$ cat src/rtl/mult32x32_pkg.sv
// mult32x32_pkg: shared state type and partial-product shift encodings for the 32x32 multiplier
package mult32x32_pkg;
  typedef enum logic [2:0] {IDLE, A0B0, A0B1, A1B0, A1B1} state_t;
  localparam logic [1:0] SHIFT_0 = 2'd0;
  localparam logic [1:0] SHIFT_16 = 2'd1;
  localparam logic [1:0] SHIFT_32 = 2'd2;
endpackage

$ cat src/rtl/mult32x32_fast_fsm.sv
// mult32x32_fast_fsm: sequencer for a 16x16-based 32x32 multiplier that skips partial products of zero halves
module mult32x32_fast_fsm
  import mult32x32_pkg::*;
(
  input  logic       clk,
  input  logic       reset,
  input  logic       start,
  input  logic       a_msw_is_0,
  input  logic       b_msw_is_0,
  output logic       busy,
  output logic       a_sel,
  output logic       b_sel,
  output logic [1:0] shift_sel,
  output logic       upd_prod,
  output logic       clr_prod
);
  state_t state_q, state_d;
  always_ff @(posedge clk)
    state_q <= !reset ? IDLE : state_d;
  always_comb begin
    state_d = IDLE;
    busy = 1'b1;
    upd_prod = 1'b1;
    clr_prod = 1'b0;
    a_sel = 1'b0;
    b_sel = 1'b0;
    shift_sel = SHIFT_0;
    case (state_q)
      IDLE: begin
        busy = 1'b0;
        upd_prod = 1'b0;
        clr_prod = start;
        state_d = start ? A0B0 : IDLE;
      end
      A0B0: state_d = (a_msw_is_0 && b_msw_is_0) ? IDLE : b_msw_is_0 ? A1B0 : A0B1;
      A0B1: begin
        b_sel = 1'b1;
        shift_sel = SHIFT_16;
        state_d = a_msw_is_0 ? IDLE : A1B0;
      end
      A1B0: begin
        a_sel = 1'b1;
        shift_sel = SHIFT_16;
        state_d = b_msw_is_0 ? IDLE : A1B1;
      end
      A1B1: begin
        a_sel = 1'b1;
        b_sel = 1'b1;
        shift_sel = SHIFT_32;
      end
      default: begin
        busy = 1'b0;
        upd_prod = 1'b0;
      end
    endcase
  end
endmodule

$ cat config.mk
export PLATFORM = ihp-sg13g2
export DESIGN_NAME = mult32x32_fast_fsm
export DESIGN_NICKNAME = d
export VERILOG_FILES = /design/src/rtl/mult32x32_pkg.sv /design/src/rtl/mult32x32_fast_fsm.sv
export SDC_FILE = /design/constraint.sdc
export NUM_CORES = 1
export LEC_CHECK = 0
export BUFFER_PORTS_ARGS = -buffer_cell sg13g2_buf_2
export CORE_AREA = 30 30 93 96
export DETAILED_ROUTE_END_ITERATION = 6
export DIE_AREA = 0 0 123 126
export HOLD_SLACK_MARGIN = 0.06
export PLACE_DENSITY_LB_ADDON = 0.2
export REMOVE_ABC_BUFFERS = 1
export SYNTH_ARGS = -nofsm -noshare
export SYNTH_HDL_FRONTEND = slang
export SYNTH_SLANG_ARGS = --single-unit
$ cat constraint.sdc
create_clock -name clk -period 0.8 [get_ports clk]
set_input_delay 0 -clock clk [delete_from_list [all_inputs] [get_ports clk]]
set_output_delay 0 -clock clk [all_outputs]
set_load 0.01 [all_outputs]
==> impl_metrics.yaml, run 1 <==
global_route:
  grt-ovfl-total: 0
  grt_max_degree: 9
  grt_usage: 0.0104
  antenna_found_initial: 0
  first_global_vias: 219
  grt_pass1_wl_um: 1540
route:
  avgRoutedWirePerCell_um: 22.6
  drt_iter0_drc: 8
  drt-total-wl_um: 1020
  vias: 198
  maxUsedRoutingLayer: "Metal3"
  viasPerCell: 4.40
  ant_nets: 0
  wl_metal3_um: 467
  firstDrtPassIters: 2
  drc_errors: 0
  wl_metal4_um: 0
  wl_metal2_um: 548
sta:
  min_period_over_period: 0.908
  finalHoldViolCount: 0
  drv_fanout: 0
  drv_slew: 0
  tns_ps: 0
  fin_crit_ps: 726
  max_freq_mhz: 1380
  rsz0062_at_grt: "false"
  setup_viol: 0
  worst_slew_pin_slew_ps: 131
  finClkSkew_ps: 3.05
  slew_headroom: 0.948
yosys:
  synthTopCellsByArea: "dfrbpq_1 (37%), nand2b_1 (11%), nor2_1 (7.3%)"
  ys_types: 16
  yosys_warnings: 1
  synthCells: 28
  syn_area_um2: 397
  synthSimpleGateAreaFrac: 0.274
  synth_compound_area_frac: 0.151
  synth_area_leader_cell: "dfrbpq_1"
  synth_top_area_share: 0.370
  synth_xor_area_frac: 0.0365
  syn_area_per_cell_um2: 14.2
  ys_seq_elements: 3
  ys_seq_area_frac: 0.370
  synthMuxAreaShare: 0.0457
  synth_comb_area_leader: "simple AND/OR/NAND/NOR gates"
clock_network:
  worstSkewPairLatency_ps: 130
  clockRootBuffer: "buf_2"
  cts_tree: "built"
  cts_buffers: 3
  clk_pin_slew_ps: 30
  cts_sinks: 3
  h-tree-depth: 1
  clockBufferDepth: 2
cells_and_area:
  reg_top3: "state_q x3"
  largest_register_ffs: 3
  final_common_cell: "buf_2"
  num_antenna_cells: 0
  stdcell_count: 45
  layout_common_cells: "buf_2 (14), nand2b_1 (5), nor2_1 (4), inv_1 (3), tiehi (3)"
  regMostFlops: "state_q"
  fillers: 317
  area_delta_synth_final_pct: 36.1
  final_nets: 51
  drive_gt1_frac: 0.378
power_and_ir_drop:
  total_power_uw: 419
  pwr-share-clk: 0.296
  p_sw_uw: 89.5
  combPwrFrac: 0.174
  ir_drop_v: 0.00451
  power_per_cell_area_mw_per_mm2: 775
  p_leak_uw: 0.214
  p_int_uw: 330
  switching_share: 0.213
  seq_power_share: 0.530
placement:
  port_buffers: 11
  dp_hpwl_um: 868
  dp_cells: 40
  gp_congestion: 0.499
min_path:
  min_to: "state_q[0]$_SDFF_PN0_"
  worstHoldStart: "reset"
  hold_class: "in2reg"
  holdPathStages: 3
worst_setup_path:
  worstPathArrival_ps: 730
  crit_type: "reg2out"
  endpoint_kind: "primary output"
  required_ps: 800
  regToRegStartpoint: "state_q[1]$_SDFF_PN0_"
  crit_fanout: 7
  reg2reg_depth: 3
  r2r_end: "state_q[0]$_SDFF_PN0_"
  start_kind: "flip-flop"
  reg2reg_slack_ps: 170
floorplan:
  die_h_um: 126
  dieArea_mm2: 0.0155
  ioPinCount: 12
  num_rows: 17
  nWellTaps: 0
  core_mm2: 0.00401
  die_x_um: 123
  initial_core_util: 0.0991
run:
  cap_violations: 0
status:
  status: "complete, no violations"
-- cell type report --
class,count,area (µm²),area share
flip-flops and latches,3,151,0.279
tie cells,3,21.8,0.0403
repair buffers,13,123,0.228
inverters,2,10.9,0.0201
clock inverters,1,5.44,0.0101
multi-input cells,20,201,0.372
clock buffers,3,27.2,0.0503
-- worst max-delay path by stage --
| stage | startpoint | endpoint | slack (ps) | depth (start not counted) |
|---|---|---|---|---|
| floorplan | state_q[1]$_SDFF_PN0_ | state_q[0]$_SDFF_PN0_ | 200 | 3 |
| global placement | state_q[1]$_SDFF_PN0_ | state_q[0]$_SDFF_PN0_ | 140 | 3 |
| detailed placement | state_q[1]$_SDFF_PN0_ | state_q[0]$_SDFF_PN0_ | 130 | 3 |
| CTS | state_q[2]$_SDFF_PN0_ | a_sel | 30 | 5 |
| global route | state_q[0]$_SDFF_PN0_ | busy | 20 | 3 |
| finish | state_q[0]$_SDFF_PN0_ | upd_prod | 70 | 3 |
-- what timing repair did --
item,CTS,global route
setup buffers,0,0
setup endpoints to repair,0,1
resized for setup,0,2
hold buffers,1,0
endpoints found under the hold margin,2,0
-- power groups by stage --
stage	clock network (µW)	logic (µW)	registers (µW)
after global routing	141	81.6	223
final	124	73.1	222
after detailed placement	0	72.4	223
after CTS	131	75.6	221
after global placement	0	72.8	223
after floorplan	0	37.5	221
-- cell families after synthesis --
family | Yosys count
other | 1
flip-flops | 3
AND/OR/NAND/NOR | 13
AO/OA/AOI/OAI | 5
multiplexers | 1
buffers and inverters | 4
XOR/XNOR | 1
-- stage by stage --
| stage | cell area, µm² | utilization | setup slack (ps) | hold WS [ps] |
|---|---|---|---|---|
| CTS | 537 | 0.134 | 30.6 | 65.4 |
| global route | 541 | 0.135 | 15.9 | 75.0 |
| floorplan | 381 | - | 195 | 58.7 |
| global placement | 488 | 0.122 | 135 | 147 |
| detailed placement | 488 | 0.122 | 134 | 145 |
| finish | 541 | 0.135 | 73.9 | 62.8 |
-- synthesized netlist by cell type --
library cell and number:
a21oi_2 1, nand2_1 1, nand3_1 1, nand2b_1 5
buf_8 1, a21oi_1 1, a21o_1 2, dfrbpq_1 3
xnor2_1 1, tiehi 1, mux2_1 1, nor3_1 2
buf_1 1, inv_1 2, nor2_1 4, a22oi_1 1
-- routing by layer --
metal	vias to the layer above	GRT usage
Metal3	0	0.0158
Metal1	122	-
Metal4	0	0
Metal5	-	0
Metal2	76	0.0272
-- critical path: stages (launching register included) --
cell and delay [ps]:
dfrbpq_1 230, nor2_1 130, xnor2_1 120, buf_2 120
No activity file was read; power rests on OpenSTA's default activity.
==> inputs of run 2 (changes only) <==
--- a/config.mk
+++ b/config.mk
@@ -5,6 +5,7 @@
 export SDC_FILE = /design/constraint.sdc
 export NUM_CORES = 1
 export LEC_CHECK = 0
+export ABC_AREA = 1
 export BUFFER_PORTS_ARGS = -buffer_cell sg13g2_buf_2
 export CORE_AREA = 30 30 93 96
 export DETAILED_ROUTE_END_ITERATION = 6
==> impl_metrics.yaml, run 2 <==
status:
  status: "complete, no violations"
cells_and_area:
  area_delta_synth_final_pct: 45.1
  num_antenna_cells: 0
  reg_top3: "state_q x3"
  finish.instance_area_um2: 566
  final_common_cell: "buf_2"
  largest_register_ffs: 3
  final_nets: 58
  stdcell_count: 52
  layout_common_cells: "buf_2 (14), inv_1 (7), nand2_1 (7), nand3_1 (3), tiehi (3)"
  drive_gt1_frac: 0.385
  regMostFlops: "state_q"
worst_setup_path:
  endpoint_kind: "primary output"
  crit_fanout: 5
  required_ps: 800
  worstPathArrival_ps: 730
  start_kind: "flip-flop"
  reg2reg_depth: 5
  crit_type: "reg2out"
floorplan:
  die_h_um: 126
  num_rows: 17
  nWellTaps: 0
  core_mm2: 0.00401
  ioPinCount: 12
  dieArea_mm2: 0.0155
  die_x_um: 123
  initial_core_util: 0.0973
clock_network:
  clk_pin_slew_ps: 30
  cts_tree: "built"
  clockRootBuffer: "buf_2"
  worstSkewPairLatency_ps: 130
  clockBufferDepth: 2
  h-tree-depth: 1
  cts_buffers: 3
  cts_sinks: 3
sta:
  tns_ps: 0
  max_freq_mhz: 1380
  min_period_over_period: 0.907
  finalHoldViolCount: 0
  final.setup.worst_slack_ps: 74.0
  worst_slew_pin_slew_ps: 120
  fin_crit_ps: 726
  slew_headroom: 0.952
  finClkSkew_ps: 0.760
  setup_viol: 0
  drv_fanout: 0
  drv_slew: 0
route:
  ant_nets: 0
  vias: 226
  drt_iter0_drc: 8
  viasPerCell: 4.35
  avgRoutedWirePerCell_um: 21.4
  drc_errors: 0
  drt-total-wl_um: 1110
  firstDrtPassIters: 2
power_and_ir_drop:
  power_per_cell_area_mw_per_mm2: 752
  p_leak_uw: 0.213
  combPwrFrac: 0.196
  ir_drop_v: 0.000827
  pwr-share-clk: 0.287
  seq_power_share: 0.517
  p_int_uw: 332
  switching_share: 0.219
  p_sw_uw: 93.3
  total_power_uw: 426
global_route:
  first_global_vias: 258
  grt_pass1_wl_um: 1790
  grt_max_degree: 6
  grt_usage: 0.0120
  grt-ovfl-total: 0
  antenna_found_initial: 0
yosys:
  synth_ff_type: "dfrbpq_1"
  yosys_warnings: 1
  ys_seq_area_frac: 0.377
  synth_compound_area_frac: 0.0558
  ys_seq_elements: 3
  synth_xor_area_frac: 0.0372
  synth.most_common_cell: "nand2_1"
  ys_top_cells_by_count: "nand2_1 (7), inv_1 (6), dfrbpq_1 (3), nand3_1 (3)"
  synthCells: 33
  synth_comb_area_leader: "simple AND/OR/NAND/NOR gates"
  synthMuxAreaShare: 0
  ys_types: 15
  synthTopCellsByArea: "dfrbpq_1 (38%), nand2_1 (13%), inv_1 (8.4%)"
  syn_area_per_cell_um2: 11.8
  synthSimpleGateAreaFrac: 0.363
  syn_area_um2: 390
  synth_area_leader_cell: "dfrbpq_1"
  synth_top_area_share: 0.377
placement:
  dp_hpwl_um: 947
  dpl_cell_area_um2: 497
  gp_congestion: 0.503
  pre_cts_slack_ps: 95.4
  dp_cells: 45
  port_buffers: 11
run:
  cap_violations: 0
min_path:
  holdPathStages: 3
  hold_class: "in2reg"
## run 2: changes by cell type after synthesis, sizes merged
cell,delta
nor3,-1
inv,+6
a22oi,-1
nor2b,+2
nand3,+2
nand2,+6
mux2,-1
a21oi,-1
a21o,-1
buf,-1
nand2b,-5
## run 2: stage by stage
stage / hold slack [ps] / utilization
6_report: 67.5 / 0.141
5_1_grt: 85.6 / 0.141
4_1_cts: 71.1 / 0.136
3_5_place_dp: 153 / 0.124
3_3_place_gp: 153 / 0.124
2_1_floorplan: 58.7 / -
## run 2: layout make-up
class / count / area [µm²]
fill: 317 / 3440
sequential: 3 / 149
inverter: 8 / 50.8
clock inverter: 1 / 5.44
timing repair buffer: 14 / 131
tie: 3 / 21.8
multi-input combinational: 20 / 181
clock buffer: 3 / 27.2
## run 2: critical path, stage by stage (launching register included)
cell and delay [ps]:
dfrbpq_1 220, nor2_2 90, buf_2 100, a21o_1 100
buf_2 80
## run 2: path summary, 6_finish.rpt
check             slack [ps]                  start                     to
setup / recovery          70  state_q[2]$_SDFF_PN0_                  b_sel
hold / removal            70                  reset  state_q[1]$_SDFF_PN0_
setup reg to reg          90  state_q[2]$_SDFF_PN0_  state_q[0]$_SDFF_PN0_
hold reg to reg          340  state_q[0]$_SDFF_PN0_  state_q[2]$_SDFF_PN0_
## run 2: cells by family after synthesis
group / Yosys count
buf+inv: 9
flops: 3
compound gates: 2
simple gates: 17
xor+xnor: 1
other cells: 1
## run 2: power by group through the flow
stage               Clock (µW)  Sequential (µW)  Combinational (µW)
floorplan                    0              220                40.8
global placement             0              221                77.5
detailed placement           0              221                76.9
CTS                        126              219                80.1
global route               141              221                96.6
finish                     122              220                83.4
## run 2: metal layers
layer   wire length [µm]  global-route usage  vias to the layer above
Metal1                 -                   -                      133
Metal5                 0                   0                        -
Metal4                 0                   0                        0
Metal2               640              0.0320                       93
Metal3               471              0.0178                        0
## run 2: repair_timing
action | in CTS | in global routing
resized for setup | 0 | 2
endpoints found under the setup margin | 0 | 4
hold buffers | 1 | 0
endpoints found under the hold margin | 1 | 0
setup buffers | 0 | 3
